===== src/rtl/fetch_pkg.sv =====
// Shared types and defaults for the instruction fetch stage.
package fetch_pkg;

  typedef enum logic [1:0] {IDLE, WAIT, HOLD, DROP} fetch_state_t;

  localparam logic [31:0] NOP_INSTR_DEFAULT = 32'h0000_0000;
  localparam int unsigned PC_STEP_DEFAULT   = 4;

endpackage


===== src/rtl/if_id_register.sv =====
// IF/ID pipeline register: flush beats stall; an idle unstalled cycle writes a bubble.
module if_id_register
  import fetch_pkg::*;
#(
  parameter int unsigned     AW        = 32,
  parameter int unsigned     IW        = 32,
  parameter logic [IW-1:0]   NOP_INSTR = IW'(NOP_INSTR_DEFAULT)
) (
  input  logic          clk,
  input  logic          rst,
  input  logic          stall,
  input  logic          flush,
  input  logic          wr_en,
  input  logic [IW-1:0] wr_instr,
  input  logic [AW-1:0] wr_pc,
  input  logic [AW-1:0] wr_pc_plus,
  output logic [IW-1:0] instr,
  output logic [AW-1:0] pc,
  output logic [AW-1:0] pc_plus,
  output logic          valid
);

  always_ff @(posedge clk) begin
    if (rst) begin
      instr   <= NOP_INSTR;
      pc      <= '0;
      pc_plus <= '0;
      valid   <= 1'b0;
    end else if (flush) begin
      instr <= NOP_INSTR;
      valid <= 1'b0;
    end else if (!stall) begin
      if (wr_en) begin
        instr   <= wr_instr;
        pc      <= wr_pc;
        pc_plus <= wr_pc_plus;
        valid   <= 1'b1;
      end else begin
        instr <= NOP_INSTR;
        valid <= 1'b0;
      end
    end
  end

endmodule


===== src/rtl/fetch_unit.sv =====
// Instruction fetch stage: single-outstanding imem requests feeding the IF/ID register,
// with hazard stall/flush and execute-stage redirects.
module fetch_unit
  import fetch_pkg::*;
#(
  parameter int unsigned   AW        = 32,
  parameter int unsigned   IW        = 32,
  parameter int unsigned   PC_STEP   = PC_STEP_DEFAULT,
  parameter logic [AW-1:0] RESET_PC  = '0,
  parameter logic [IW-1:0] NOP_INSTR = IW'(NOP_INSTR_DEFAULT)
) (
  input  logic          clk,
  input  logic          rst,
  input  logic          StallF,
  input  logic          StallD,
  input  logic          FlushD,
  input  logic          BranchTakenE,
  input  logic [AW-1:0] BranchTargetE,
  output logic          imem_req,
  output logic [AW-1:0] imem_addr,
  input  logic          imem_gnt,
  input  logic          imem_rvalid,
  input  logic [IW-1:0] imem_rdata,
  output logic [IW-1:0] InstrD,
  output logic [AW-1:0] PCD,
  output logic [AW-1:0] PCPlusD,
  output logic          ValidD,
  output logic          FetchBusy
);

  fetch_state_t  state_q;
  logic [AW-1:0] pcf_q;
  logic [IW-1:0] hold_q;
  logic [AW-1:0] pcf_plus;
  logic          deliver_fresh, deliver_held, wr_en;
  logic [IW-1:0] wr_instr;

  assign pcf_plus = pcf_q + AW'(PC_STEP);

  always_comb begin
    imem_req      = (state_q == IDLE) && !StallF && !BranchTakenE && !rst;
    imem_addr     = pcf_q;
    FetchBusy     = (state_q == WAIT) || (state_q == DROP);
    // A redirect cycle never writes IF/ID from fetch.
    deliver_fresh = (state_q == WAIT) && imem_rvalid && !StallD && !BranchTakenE;
    deliver_held  = (state_q == HOLD) && !StallD && !BranchTakenE;
    wr_en         = deliver_fresh || deliver_held;
    wr_instr      = deliver_held ? hold_q : imem_rdata;
  end

  always_ff @(posedge clk) begin
    if (rst) begin
      state_q <= IDLE;
      pcf_q   <= RESET_PC;
      hold_q  <= NOP_INSTR;
    end else if (BranchTakenE) begin
      pcf_q <= BranchTargetE;
      unique case (state_q)
        IDLE, HOLD: state_q <= IDLE;
        WAIT:       state_q <= imem_rvalid ? IDLE : DROP;
        DROP:       state_q <= DROP;
      endcase
    end else begin
      unique case (state_q)
        IDLE: if (imem_req && imem_gnt) state_q <= WAIT;
        WAIT: begin
          if (imem_rvalid) begin
            if (StallD) begin
              hold_q  <= imem_rdata;
              state_q <= HOLD;
            end else begin
              pcf_q   <= pcf_plus;
              state_q <= IDLE;
            end
          end
        end
        HOLD: begin
          if (!StallD) begin
            pcf_q   <= pcf_plus;
            state_q <= IDLE;
          end
        end
        DROP: if (imem_rvalid) state_q <= IDLE;
      endcase
    end
  end

  if_id_register #(
    .AW        (AW),
    .IW        (IW),
    .NOP_INSTR (NOP_INSTR)
  ) u_if_id (
    .clk        (clk),
    .rst        (rst),
    .stall      (StallD),
    .flush      (FlushD),
    .wr_en      (wr_en),
    .wr_instr   (wr_instr),
    .wr_pc      (pcf_q),
    .wr_pc_plus (pcf_plus),
    .instr      (InstrD),
    .pc         (PCD),
    .pc_plus    (PCPlusD),
    .valid      (ValidD)
  );

endmodule


===== config.mk =====
export PLATFORM = asap7
export DESIGN_NAME = fetch_unit
export DESIGN_NICKNAME = d
export VERILOG_FILES = /design/src/rtl/fetch_pkg.sv /design/src/rtl/if_id_register.sv /design/src/rtl/fetch_unit.sv
export SDC_FILE = /design/constraint.sdc
export NUM_CORES = 1
export LEC_CHECK = 0
export BUFFER_PORTS_ARGS = -buffer_cell BUFx2_ASAP7_75t_R
export CORE_AREA = 1 1 15.9 16.1
export CORNER = TC
export CTS_BUF_LIST = BUFx2_ASAP7_75t_R BUFx4_ASAP7_75t_R BUFx8_ASAP7_75t_R
export CTS_CLUSTER_SIZE = 12
export DETAILED_ROUTE_END_ITERATION = 7
export DIE_AREA = 0 0 16.9 17.1
export PLACE_DENSITY_LB_ADDON = 0.08
export RECOVER_POWER = 100
export SLEW_MARGIN = 0
export SYNTH_ARGS = -nofsm -noshare
export SYNTH_HDL_FRONTEND = slang
export SYNTH_HIERARCHICAL = 1
export SYNTH_MINIMUM_KEEP_SIZE = 0
export SYNTH_SLANG_ARGS = --single-unit

===== constraint.sdc =====
# times in ps, capacitances in fF
create_clock -name clk -period 410 [get_ports clk]
set_clock_uncertainty 5 [all_clocks]
set_input_delay 61.5 -clock clk [delete_from_list [all_inputs] [get_ports clk]]
set_output_delay 61.5 -clock clk [all_outputs]
set_load 0.5 [all_outputs]

==> PnR_summary.wiki, run 1 <==
{| class="wikitable"
! Metric !! Value
|-
| Crit end category || flop
|-
| Total number of clock tree sinks || 163
|-
| Net count of the mapped netlist || 1009
|-
| Hold wc startpoint || imem_rdata[3]
|-
| Average size of a mapped cell || 0.132 um^2
|-
| Share of layout cells above drive strength 1 || 0.381
|-
| Startpoint of the lowest-slack register-to-register path || imem_addr[5]
|-
| Length of routed wiring on M2 || 1040 um
|-
| Post-detailed-placement half-perimeter wirelength || 1870 um
|-
| Remaining max-slew budget at the tightest pin || 0.238
|-
| Final critical-path share of the clock period || 0.915
|-
| Cell Pwr Density || 6830 mW/mm^2
|-
| Detail-routed net length per standard cell || 2.18 um
|-
| Register Area || 47.5 um^2
|-
| Weighted congestion reported at the end of routability-driven placement || 0.552
|-
| Worst-path maximum fanout || 14
|-
| Routed wire length || 2670 um
|-
| Wire length of the first global-routing pass || 4220 um
|-
| CTS H-tree depth || 4
|-
| Via total after detailed routing || 8877
|-
| Asr flop ratio synth || 0
|-
| Post-synthesis to final-layout area growth || 14.6%
|-
| Sequential cell area fraction in the yosys report || 0.385
|-
| CP Launch Type || flop
|-
| RSZ-0062 raised after global routing || false
|-
| Distinct cell type count after synthesis || 39
|-
| DRC violation count after routing || 0
|-
| Top cells by area in the synthesized netlist || DFFHQNx1_ASAP7_75t_R, AOI221x1_ASAP7_75t_R, NOR2x1_ASAP7_75t_R, INVx1_ASAP7_75t_R, OA21x2_ASAP7_75t_R
|-
| Leakage || 126 nW
|-
| Compound-cell area share of the yosys netlist || 0.267
|-
| Horizontal die dimension || 16.9 um
|-
| Post-synth top area share || 0.385
|-
| Worst reg2reg path endpoint || u_if_id/pc_plus[26]
|-
| Total gr overflow || 0
|-
| Worst setup startpoint || imem_addr[5]
|-
| Status || finished clean
|-
| Post-layout net count || 1174
|-
| ANT cells || 0
|-
| Floorplan Core Area || 221 um^2
|-
| Maximum root-to-sink buffer count || 2
|-
| M3 wire length || 1290 um
|-
| 1st-iter DRT viols || 192
|-
| Area fraction in and, or, nand and nor cells after synthesis || 0.219
|-
| Instance count of the mapped netlist || 937
|-
| Register-to-Register Path Depth || 7
|-
| Yosys Warn Count || 33
|-
| TritonCTS clock tree || built
|-
| Worst hold path endpoint || hold_q[3]
|-
| Global-route usage over all layers || 0.111
|-
| Clock network latency to the later pin of the worst-skew pair || 80 ps
|-
| Most instantiated flip-flop cell in the synthesis netlist || DFFHQNx1_ASAP7_75t_R
|-
| Total iterations of the first detailed-routing run || 4
|-
| CP required || 465 ps
|-
| Maximum number of pins on one net before global-route repair || 67
|-
| Adder and majority cell fraction of the synthesized area || 0
|-
| Class of the most critical setup path || reg -> reg
|-
| Power, Total || 0.000966 W
|-
| Number of global-route vias before repair || 8365
|-
| Flop2flop setup slack || 35 ps
|-
| Max-cap check violation count || 0
|-
| Maximum vdd drop || 2860 uV
|-
| Path class of the lowest-slack min-delay path || in -> reg
|-
| Num ports || 203
|-
| Summed instance area of the synthesized netlist || 123 um^2
|-
| Site Rows || 55
|-
| Chip height || 17.1 um
|-
| Post-CTS Resized || 0
|-
| Worst hold path stage count || 2
|-
| Clock-pin slew reported for the worst setup and hold paths after clock tree synthesis || 21 ps
|-
| Library cell used as clock root buffer || BUFx4_ASAP7_75t_R
|-
| TritonCTS Buffers || 17
|-
| Slew at the pin closest to its max-slew limit || 244 ps
|-
| Area occupied by multi-input gates || 62.4 um^2
|-
| Largest area contributor in the netlist || DFFHQNx1_ASAP7_75t_R
|-
| Count of endpoints failing hold in the final timing report || 0
|-
| Max Slew Vio Count || 0
|-
| Final Critical Period || 375 ps
|-
| Setup Total Neg Slack || 0 ps
|-
| Initial cell density of the core || 0.560
|-
| Flops & latches, synth || 163
|-
| Final setup viols || 0
|-
| Arrival time of the worst setup path || 430 ps
|-
| Highest attainable clock frequency || 2660 MHz
|-
| Post-detailed-route via-to-cell ratio || 7.25
|-
| Total die area || 289 um^2
|-
| Routed Antenna Nets || 0
|-
| Fillcell total || 1242
|-
| Number of port buffers || 202
|-
| Routed M4 length || 244 um
|-
| Post-synthesis xor/xnor area fraction || 0.0195
|-
| Largest family of logic cells by synthesized area || compound AO/OA/AOI/OAI gates
|}
placed cells by master (no fill, tap or decap), types with 4 or more instances in the layout:
| cell | instances |
|---|---|
| INVx5_ASAP7_75t_R | 4 |
| INVx1_ASAP7_75t_R | 137 |
| OR3x1_ASAP7_75t_R | 17 |
| NAND2x1_ASAP7_75t_R | 39 |
| BUFx2_ASAP7_75t_R | 210 |
| OR5x1_ASAP7_75t_R | 4 |
| AOI211x1_ASAP7_75t_R | 4 |
| BUFx3_ASAP7_75t_R | 9 |
| AO22x1_ASAP7_75t_R | 17 |
| OAI21x1_ASAP7_75t_R | 5 |
| AO32x1_ASAP7_75t_R | 10 |
| AND3x1_ASAP7_75t_R | 45 |
| AO222x2_ASAP7_75t_R | 4 |
| OA211x2_ASAP7_75t_R | 38 |
| NOR2x1_ASAP7_75t_R | 110 |
| XNOR2x2_ASAP7_75t_R | 14 |
| AO21x1_ASAP7_75t_R | 38 |
| AOI221x1_ASAP7_75t_R | 64 |
| OR4x1_ASAP7_75t_R | 16 |
| AND4x1_ASAP7_75t_R | 8 |
| OR2x2_ASAP7_75t_R | 7 |
| BUFx8_ASAP7_75t_R | 17 |
| DFFHQNx1_ASAP7_75t_R | 163 |
| AOI21x1_ASAP7_75t_R | 4 |
| BUFx6f_ASAP7_75t_R | 6 |
| OA21x2_ASAP7_75t_R | 46 |
| AND2x2_ASAP7_75t_R | 52 |
registers in the layout, summed over array words and instances, names as in the netlist:
signal,cells
u_if_id/valid,1
state_q,2
hold_q,32
u_if_id/pc_plus,32
u_if_id/pc,32
u_if_id/instr,32
imem_addr,32
cell type report:
type / instances / area share
Clock buffer: 19 / 0.0223
Multi-Input combinational cell: 557 / 0.441
Sequential cell: 163 / 0.336
Tap cell: 110 / 0.0227
Inverter: 139 / 0.0433
Timing Repair Buffer: 224 / 0.119
Clock inverter: 13 / 0.0147
critical path, cell delays in order (launching register included):
cell,delay (ps)
DFFHQNx1_ASAP7_75t_R,68
OR5x1_ASAP7_75t_R,70
OR3x1_ASAP7_75t_R,77
OR4x1_ASAP7_75t_R,59
NAND2x1_ASAP7_75t_R,18
AND2x2_ASAP7_75t_R,24
NOR2x1_ASAP7_75t_R,12
AOI221x1_ASAP7_75t_R,19
per-stage QoR:
step,utilization,instances,hold slack [ps],area [um^2],worst slack [ps]
2_1_floorplan,-,937,51.8,123,73.9
4_1_cts,0.642,1225,4.58,142,56.0
6_report,0.641,1225,7.63,141,34.7
5_1_grt,0.641,1225,1.14,141,24.6
3_5_place_dp,0.618,1192,55.5,136,63.6
3_3_place_gp,0.618,1192,56.3,136,65.4
cell usage after synthesis, types with 2 or more instances:
cell / n
AND2x2_ASAP7_75t_R: 52
AND3x1_ASAP7_75t_R: 45
AND4x1_ASAP7_75t_R: 8
AND5x1_ASAP7_75t_R: 3
AO21x1_ASAP7_75t_R: 38
AO221x1_ASAP7_75t_R: 3
AO222x2_ASAP7_75t_R: 4
AO22x1_ASAP7_75t_R: 17
AO22x2_ASAP7_75t_R: 2
AO32x1_ASAP7_75t_R: 10
AOI211x1_ASAP7_75t_R: 4
AOI21x1_ASAP7_75t_R: 4
AOI221x1_ASAP7_75t_R: 64
BUFx12f_ASAP7_75t_R: 5
BUFx2_ASAP7_75t_R: 63
BUFx6f_ASAP7_75t_R: 9
DFFHQNx1_ASAP7_75t_R: 163
INVx1_ASAP7_75t_R: 137
NAND2x1_ASAP7_75t_R: 39
NOR2x1_ASAP7_75t_R: 110
OA211x2_ASAP7_75t_R: 38
OA21x2_ASAP7_75t_R: 46
OAI21x1_ASAP7_75t_R: 5
OR2x2_ASAP7_75t_R: 7
OR3x1_ASAP7_75t_R: 16
OR4x1_ASAP7_75t_R: 16
OR5x1_ASAP7_75t_R: 4
XNOR2x2_ASAP7_75t_R: 14
how the worst max path moves through the flow:
| stage | endpoint |
|---|---|
| 2_1_floorplan | u_if_id/pc_plus[29] |
| 3_3_place_gp | u_if_id/pc_plus[21] |
| 3_5_place_dp | u_if_id/pc_plus[21] |
| 4_1_cts | u_if_id/pc_plus[29] |
| 5_1_grt | u_if_id/pc_plus[21] |
| 6_report | u_if_id/pc_plus[26] |
logic make-up (layout without fill, tap and decap cells):
logic type | count (synthesis) | after routing
flops | 163 | 163
xor+xnor | 15 | 15
compound gates | 240 | 240
buf+inv | 217 | 395
simple gates | 302 | 302
routing by layer:
| metal | track usage | part of all wire | vias up |
|---|---|---|---|
| M7 | 0 | 0 | - |
| M6 | 0 | 0 | 0 |
| M5 | 0.0368 | 0.039 | 0 |
| M4 | 0.0388 | 0.091 | 131 |
| M3 | 0.221 | 0.48 | 494 |
| M2 | 0.247 | 0.39 | 4712 |
| M1 | - | - | 3540 |
power by group:
part | leakage [nW] | internal [W] | total [W] | switching (W)
clock network | 6.10 | 0.000168 | 0.000368 | 0.000201
registers | 35.9 | 0.000480 | 0.000489 | 0.00000960
logic | 84.2 | 0.0000489 | 0.000108 | 0.0000592
timing repair:
| action | in CTS | in global routing |
|---|---|---|
| hold buffers | 1 | 0 |
| setup buffers | 0 | 0 |
| hold endpoints to repair | 1 | 0 |
Power figures use the tool's default switching activity.
==> run 2, diff against run 1 <==
--- a/config.mk
+++ b/config.mk
@@ -12,7 +12,8 @@
 export CTS_CLUSTER_SIZE = 12
 export DETAILED_ROUTE_END_ITERATION = 7
 export DIE_AREA = 0 0 16.9 17.1
-export PLACE_DENSITY_LB_ADDON = 0.08
+export GPL_TIMING_DRIVEN = 0
+export PLACE_DENSITY = 0.82
 export RECOVER_POWER = 100
 export SLEW_MARGIN = 0
 export SYNTH_ARGS = -nofsm -noshare
==> run 2 against run 1 <==
Against the previous run: routed wire length rose by 9.5%; flip-flop and latch count is the same; non-clock buffer count is 58 higher.
==> PnR_summary.wiki, run 2 (synthesized netlist as in run 1, its figures left out) <==
{| class="wikitable"
! Metric !! Value
|-
| Routed wire length || 2930 um (+9.5%)
|-
| DRC violation count after routing || 0 (unchanged)
|-
| Maximum root-to-sink buffer count || 2 (unchanged)
|-
| Final critical-path share of the clock period || 0.907 (-0.00857)
|-
| Highest attainable clock frequency || 2690 MHz (+0.94%)
|-
| Path class of the lowest-slack min-delay path || in -> reg
|-
| Slew at the pin closest to its max-slew limit || 64.0 ps (-180 ps)
|-
| Chip height || 17.1 um (unchanged)
|-
| Clock network latency to the later pin of the worst-skew pair || 82 ps (+2 ps)
|-
| Floorplan Core Area || 221 um^2 (unchanged)
|-
| 1st-iter DRT viols || 151 (-21%)
|-
| TritonCTS Buffers || 17 (unchanged)
|-
| Post-detailed-route via-to-cell ratio || 7.38 (+1.8%)
|-
| Final Critical Period || 372 ps (-3.51 ps)
|-
| Post-CTS Resized || 0 (unchanged)
|-
| Cell internal pwr || 0.000700 W (+0.54%)
|-
| Switching power || 0.000285 W (+5.8%)
|-
| Net switching fraction of the power || 0.289 (+0.0104)
|-
| Post-detailed-placement half-perimeter wirelength || 2240 um (+19%)
|-
| Via total after detailed routing || 9469 (+6.7%)
|-
| Detail-routed net length per standard cell || 2.28 um (+4.6%)
|-
| Area post-placement || 141 um^2 (+3.7%)
|-
| Initial cell density of the core || 0.560 (unchanged)
|-
| Area occupied by multi-input gates || 62.4 um^2 (unchanged)
|-
| Site Rows || 55 (unchanged)
|-
| Top library cells by usage in the layout, fill and taps aside || BUFx2_ASAP7_75t_R, DFFHQNx1_ASAP7_75t_R, INVx1_ASAP7_75t_R, NOR2x1_ASAP7_75t_R, AOI221x1_ASAP7_75t_R
|-
| Number of global-route vias before repair || 8884 (+6.2%)
|-
| Cell Pwr Density || 6690 mW/mm^2 (-2.1%)
|-
| Total iterations of the first detailed-routing run || 4 (unchanged)
|-
| Horizontal die dimension || 16.9 um (unchanged)
|-
| Part of the power in combinational logic || 0.117 (+0.005)
|-
| Leakage || 136 nW (+8.0%)
|-
| Library cell used as clock root buffer || BUFx4_ASAP7_75t_R
|-
| Class of the most critical setup path || reg -> reg
|-
| CP required || 468 ps (+4 ps)
|-
| Crit end category || flop
|-
| Global-route usage over all layers || 0.121 (+0.00971)
|-
| Status || finished clean
|-
| TritonCTS clock tree || built
|-
| M3 track demand over resource in global routing || 0.243 (+0.0226)
|-
| Total number of clock tree sinks || 163 (unchanged)
|-
| Global routing usage on M4 || 0.0412 (+0.00246)
|-
| Hold wc startpoint || imem_rdata[12]
|-
| Register-to-Register Path Depth || 10 (+3)
|-
| Total gr overflow || 0 (unchanged)
|-
| Fillcell total || 1129 (-9.1%)
|-
| CTS H-tree depth || 4 (unchanged)
|-
| Sequential fraction of design power || 0.496 (-0.011)
|-
| Max-cap check violation count || 0 (unchanged)
|-
| Leading cell type in the layout, fill and taps excluded || BUFx2_ASAP7_75t_R
|-
| Maximum vdd drop || 2930 uV (+2.5%)
|-
| Post-layout net count || 1232 (+4.9%)
|-
| Maximum number of pins on one net before global-route repair || 18 (-73%)
|-
| Remaining max-slew budget at the tightest pin || 0.800 (+0.562)
|-
| Weighted congestion reported at the end of routability-driven placement || 0.590 (+7.0%)
|-
| Routing layer with the top usage in global route || M2
|-
| CP Launch Type || flop
|-
| Register Area || 47.5 um^2 (unchanged)
|-
| Clock-pin slew reported for the worst setup and hold paths after clock tree synthesis || 22 ps (about the same)
|-
| Wire length of the first global-routing pass || 4530 um (+7.4%)
|-
| Max Slew Vio Count || 0 (unchanged)
|-
| ANT cells || 0 (unchanged)
|-
| Worst hold path stage count || 2 (unchanged)
|-
| Startpoint of the lowest-slack register-to-register path || state_q[0]
|-
| Number of port buffers || 202 (unchanged)
|-
| Share of layout cells above drive strength 1 || 0.411 (+0.0297)
|-
| Final setup viols || 0 (unchanged)
|-
| Total die area || 289 um^2 (unchanged)
|-
| Worst-path maximum fanout || 16 (+2)
|-
| Worst reg2reg path endpoint || u_if_id/pc[8]
|-
| Worst hold path endpoint || hold_q[12]
|-
| RSZ-0062 raised after global routing || false
|-
| Setup Total Neg Slack || 0 ps (unchanged)
|-
| Final Instance Area || 147 um^2 (+4.2%)
|-
| Power share of the clock group || 0.387 (+0.006)
|-
| Flop2flop setup slack || 38 ps (+4 ps)
|-
| GR M2 Demand/Resource || 0.274 (+0.0266)
|-
| Count of endpoints failing hold in the final timing report || 0 (unchanged)
|-
| Routed Antenna Nets || 0 (unchanged)
|-
| Arrival time of the worst setup path || 430 ps (about the same)
|-
| Num ports || 203 (unchanged)
|-
| Post-synthesis to final-layout area growth || 19.4%
|}
-- run 2: cell count changes in the layout (fill, tap and decap cells not counted), sizes merged --
| cell | delta |
|---|---|
| BUF | +57 |
| CKINVDC | +3 |
| INV | -2 |
-- run 2: area by class of cell --
| type | instances | area share |
|---|---|---|
| sequential | 163 | 0.322 |
| tap | 110 | 0.0218 |
| multi-input combinational | 557 | 0.423 |
| inverter | 139 | 0.0414 |
| clock buffer | 18 | 0.0209 |
| clock inverter | 14 | 0.0195 |
| timing repair buffer | 204 | 0.101 |
| buffer | 78 | 0.0496 |
-- run 2: layer usage --
| metal | up-vias | wire length (um) |
|---|---|---|
| M7 | - | 0 |
| M6 | 0 | 0 |
| M5 | 0 | 93 |
| M4 | 126 | 328 |
| M3 | 658 | 1440 |
| M2 | 5029 | 1070 |
| M1 | 3656 | - |
-- run 2: through the flow --
stage,util,total power (W),hold slack (ps),setup slack [ps],std cells
finish,0.668,0.000985,5.92,38.3,1283
global route,0.668,0.00100,0.835,26.1,1283
CTS,0.668,0.000985,4.79,49.0,1283
detailed placement,0.641,0.000622,55.4,25.6,1249
global placement,0.641,0.000621,56.0,27.9,1249
floorplan,-,0.000585,51.8,73.9,937
-- run 2: power by group through the flow --
stage          combinational [W]  clock, W  sequential (W)
3_5_place_dp            0.000114         0        0.000508
5_1_grt                 0.000120  0.000394        0.000489
2_1_floorplan          0.0000791         0        0.000506
3_3_place_gp            0.000114         0        0.000507
6_report                0.000115  0.000382        0.000489
4_1_cts                 0.000115  0.000381        0.000489
-- run 2: how the worst max path moves through the flow --
| stage | start | end | depth (start not counted) |
|---|---|---|---|
| floorplan | imem_addr[6] | u_if_id/pc_plus[29] | 8 |
| global placement | StallD | u_if_id/pc[3] | 10 |
| detailed placement | StallD | u_if_id/pc[4] | 10 |
| CTS | imem_addr[6] | u_if_id/pc_plus[26] | 8 |
| global route | state_q[0] | u_if_id/pc[3] | 10 |
| finish | state_q[0] | u_if_id/pc[8] | 10 |
-- run 2: what timing repair did --
item	in CTS	in global routing
setup buffers	0	0
setup endpoints to repair	0	0
endpoints found under the hold margin	1	0
hold buffers	2	0
-- run 2: critical path, stage by stage, from the launching register on --
cell and delay, ps:
DFFHQNx1_ASAP7_75t_R 49, BUFx2_ASAP7_75t_R 32, INVx1_ASAP7_75t_R 28, AND4x1_ASAP7_75t_R 38
OA21x2_ASAP7_75t_R 30, BUFx2_ASAP7_75t_R 46, INVx1_ASAP7_75t_R 15, OR3x1_ASAP7_75t_R 33
BUFx6f_ASAP7_75t_R 26, BUFx6f_ASAP7_75t_R 27, AOI221x1_ASAP7_75t_R 19
==> run 3, diff against run 2 <==
--- a/config.mk
+++ b/config.mk
@@ -6,14 +6,14 @@
 export NUM_CORES = 1
 export LEC_CHECK = 0
 export BUFFER_PORTS_ARGS = -buffer_cell BUFx2_ASAP7_75t_R
-export CORE_AREA = 1 1 15.9 16.1
+export CORE_AREA = 1 1 17.9 18.1
 export CORNER = TC
 export CTS_BUF_LIST = BUFx2_ASAP7_75t_R BUFx4_ASAP7_75t_R BUFx8_ASAP7_75t_R
 export CTS_CLUSTER_SIZE = 12
 export DETAILED_ROUTE_END_ITERATION = 7
-export DIE_AREA = 0 0 16.9 17.1
+export DIE_AREA = 0 0 18.9 19.1
 export GPL_TIMING_DRIVEN = 0
-export PLACE_DENSITY = 0.82
+export PLACE_DENSITY = 0.67
 export RECOVER_POWER = 100
 export SLEW_MARGIN = 0
 export SYNTH_ARGS = -nofsm -noshare
==> run 3 against run 2 <==
Against the previous run: via count is 2.9% lower; critical endpoint is now u_if_id/pc_plus[26]; combinational power hardly changed; non-clock buffer count stayed put.
==> PnR_summary.wiki, run 3 (synthesized netlist as in run 1, its figures left out) <==
{| class="wikitable"
! Metric !! Value
|-
| Status || finished clean
|-
| Number of port buffers || 202 (unchanged)
|-
| Detail-routed net length per standard cell || 2.30 um (+0.76%)
|-
| Final Critical Period || 385 ps (+13.5 ps)
|-
| Max-cap check violation count || 0 (unchanged)
|-
| Site Rows || 63 (+15%)
|-
| Total number of clock tree sinks || 163 (unchanged)
|-
| Routed Antenna Nets || 0 (unchanged)
|-
| Remaining max-slew budget at the tightest pin || 0.784 (-0.0164)
|-
| Clock-pin slew reported for the worst setup and hold paths after clock tree synthesis || 21 ps (about the same)
|-
| CP required || 469 ps (about the same)
|-
| Share of layout cells above drive strength 1 || 0.412 (+0.000853)
|-
| Library cell used as clock root buffer || BUFx4_ASAP7_75t_R
|-
| CTS H-tree depth || 4 (unchanged)
|-
| Max Slew Vio Count || 0 (unchanged)
|-
| Maximum vdd drop || 2640 uV (-9.8%)
|-
| Maximum number of pins on one net before global-route repair || 17 (-1)
|-
| Slew at the pin closest to its max-slew limit || 69.2 ps (+5.24 ps)
|-
| Wire length of the first global-routing pass || 4590 um (+1.3%)
|-
| Final critical-path share of the clock period || 0.940 (+0.0329)
|-
| Horizontal die dimension || 18.9 um (+12%)
|-
| Total iterations of the first detailed-routing run || 4 (unchanged)
|-
| Global-route usage over all layers || 0.100 (-0.0205)
|-
| Register Area || 47.5 um^2 (unchanged)
|-
| Critical path cell sequence || OR5x1, OR3x1, BUFx2, OR4x1, NAND2x1, AND2x2, NOR2x1, AOI221x1
|-
| Post-layout net count || 1232 (unchanged)
|-
| Worst setup slack before clock tree synthesis || 15.0 ps (-10.7 ps)
|-
| Worst-path maximum fanout || 10 (-6)
|-
| Fillcell total || 1602 (+42%)
|-
| Num ports || 203 (unchanged)
|-
| ANT cells || 0 (unchanged)
|-
| DRC violation count after routing || 0 (unchanged)
|-
| CP max stage cell || OR5x1_ASAP7_75t_R
|-
| Cell Pwr Density || 6650 mW/mm^2 (-0.54%)
|-
| Leading cell type in the layout, fill and taps excluded || BUFx2_ASAP7_75t_R
|-
| Count of endpoints failing hold in the final timing report || 0 (unchanged)
|-
| Final setup viols || 0 (unchanged)
|-
| TritonCTS Buffers || 17 (unchanged)
|-
| Maximum root-to-sink buffer count || 2 (unchanged)
|-
| Weighted congestion reported at the end of routability-driven placement || 0.591 (+0.14%)
|-
| 1st-iter DRT viols || 203 (+34%)
|-
| Post-synthesis to final-layout area growth || 18.7%
|-
| Top library cells by usage in the layout, fill and taps aside || BUFx2_ASAP7_75t_R, DFFHQNx1_ASAP7_75t_R, INVx1_ASAP7_75t_R, NOR2x1_ASAP7_75t_R, AOI221x1_ASAP7_75t_R
|-
| Class of the most critical setup path || reg -> reg
|-
| Power, Total || 0.000974 W (-1.2%)
|-
| Longest individual stage delay on the worst path || 73 ps (+23 ps)
|-
| Initial cell density of the core || 0.431 (-0.129)
|-
| Total die area || 361 um^2 (+25%)
|-
| Area occupied by multi-input gates || 62.4 um^2 (unchanged)
|-
| Clock network latency to the later pin of the worst-skew pair || 81 ps (about the same)
|-
| Leakage || 134 nW (-1.5%)
|-
| Worst-case setup margin in the final layout || 24.8 ps (-13.5 ps)
|-
| Path class of the lowest-slack min-delay path || in -> reg
|-
| Routed wire length || 2990 um (+2.0%)
|-
| Number of global-route vias before repair || 8809 (-0.84%)
|-
| CP Launch Type || flop
|-
| Arrival time of the worst setup path || 444 ps (+14 ps)
|-
| Setup Total Neg Slack || 0 ps (unchanged)
|-
| Crit end category || flop
|-
| Post-detailed-route via-to-cell ratio || 7.07 (-4.1%)
|-
| Post-detailed-placement half-perimeter wirelength || 2330 um (+4.2%)
|-
| Cell family with the largest share of critical-path delay || simple AND/OR/NAND/NOR gates
|-
| Highest attainable clock frequency || 2600 MHz (-3.5%)
|-
| Via total after detailed routing || 9190 (-2.9%)
|-
| Combined buffer and inverter count along the critical path || 1 (-5)
|-
| RSZ-0062 raised after global routing || false
|-
| Floorplan Core Area || 287 um^2 (+30%)
|-
| Chip height || 19.1 um (+12%)
|-
| TritonCTS clock tree || built
|-
| Total gr overflow || 0 (unchanged)
|}
run 3: what timing repair did:
item | CTS | global route
hold buffers | 2 | 0
setup buffers | 0 | 0
endpoints found under the hold margin | 1 | 0
gates resized for setup | 0 | 0
run 3: metal layers:
metal	GRT usage	wire [um]
M4	0.0407	264
M2	0.212	1140
M3	0.206	1460
M7	0	0
M6	0	0
M5	0.0301	119
run 3: layout make-up:
type | instances | share of cell area
Buffer | 78 | 0.0464
Clock buffer | 20 | 0.0234
Clock inverter | 12 | 0.0109
Inverter | 139 | 0.0418
Multi-Input combinational cell | 557 | 0.426
Sequential cell | 163 | 0.325
Tap cell | 126 | 0.0251
Timing Repair Buffer | 204 | 0.102
run 3: path summary, 6_finish.rpt:
path	start	endpoint	slack [ps]	cells past startpoint
min	imem_rdata[26]	hold_q[26]	7	2
max	imem_addr[5]	u_if_id/pc_plus[26]	25	8
max reg2reg	imem_addr[5]	u_if_id/pc_plus[26]	25	8
min reg2reg	u_if_id/pc[19]	u_if_id/pc[19]	56	1
run 3: through the flow:
stage,utilization,instances,hold WS [ps],cell area [um^2]
CTS,0.513,1299,3.92,147
global route,0.511,1299,0.420,146
floorplan,-,937,51.8,123
global placement,0.495,1265,56.2,142
detailed placement,0.495,1265,55.6,142
finish,0.511,1299,6.58,146
run 3: where the power goes:
group	switching, W	internal, W	total [W]
Sequential	0.00000954	0.000480	0.000490
Combinational	0.0000621	0.0000520	0.000114
Clock	0.000193	0.000177	0.000370
Total	0.000265	0.000709	0.000974
run 3: worst register-to-register path, stage by stage (launching register included):
cell	delay (ps)
DFFHQNx1_ASAP7_75t_R	70
OR5x1_ASAP7_75t_R	73
OR3x1_ASAP7_75t_R	52
BUFx2_ASAP7_75t_R	43
OR4x1_ASAP7_75t_R	52
NAND2x1_ASAP7_75t_R	19
AND2x2_ASAP7_75t_R	26
NOR2x1_ASAP7_75t_R	12
AOI221x1_ASAP7_75t_R	17
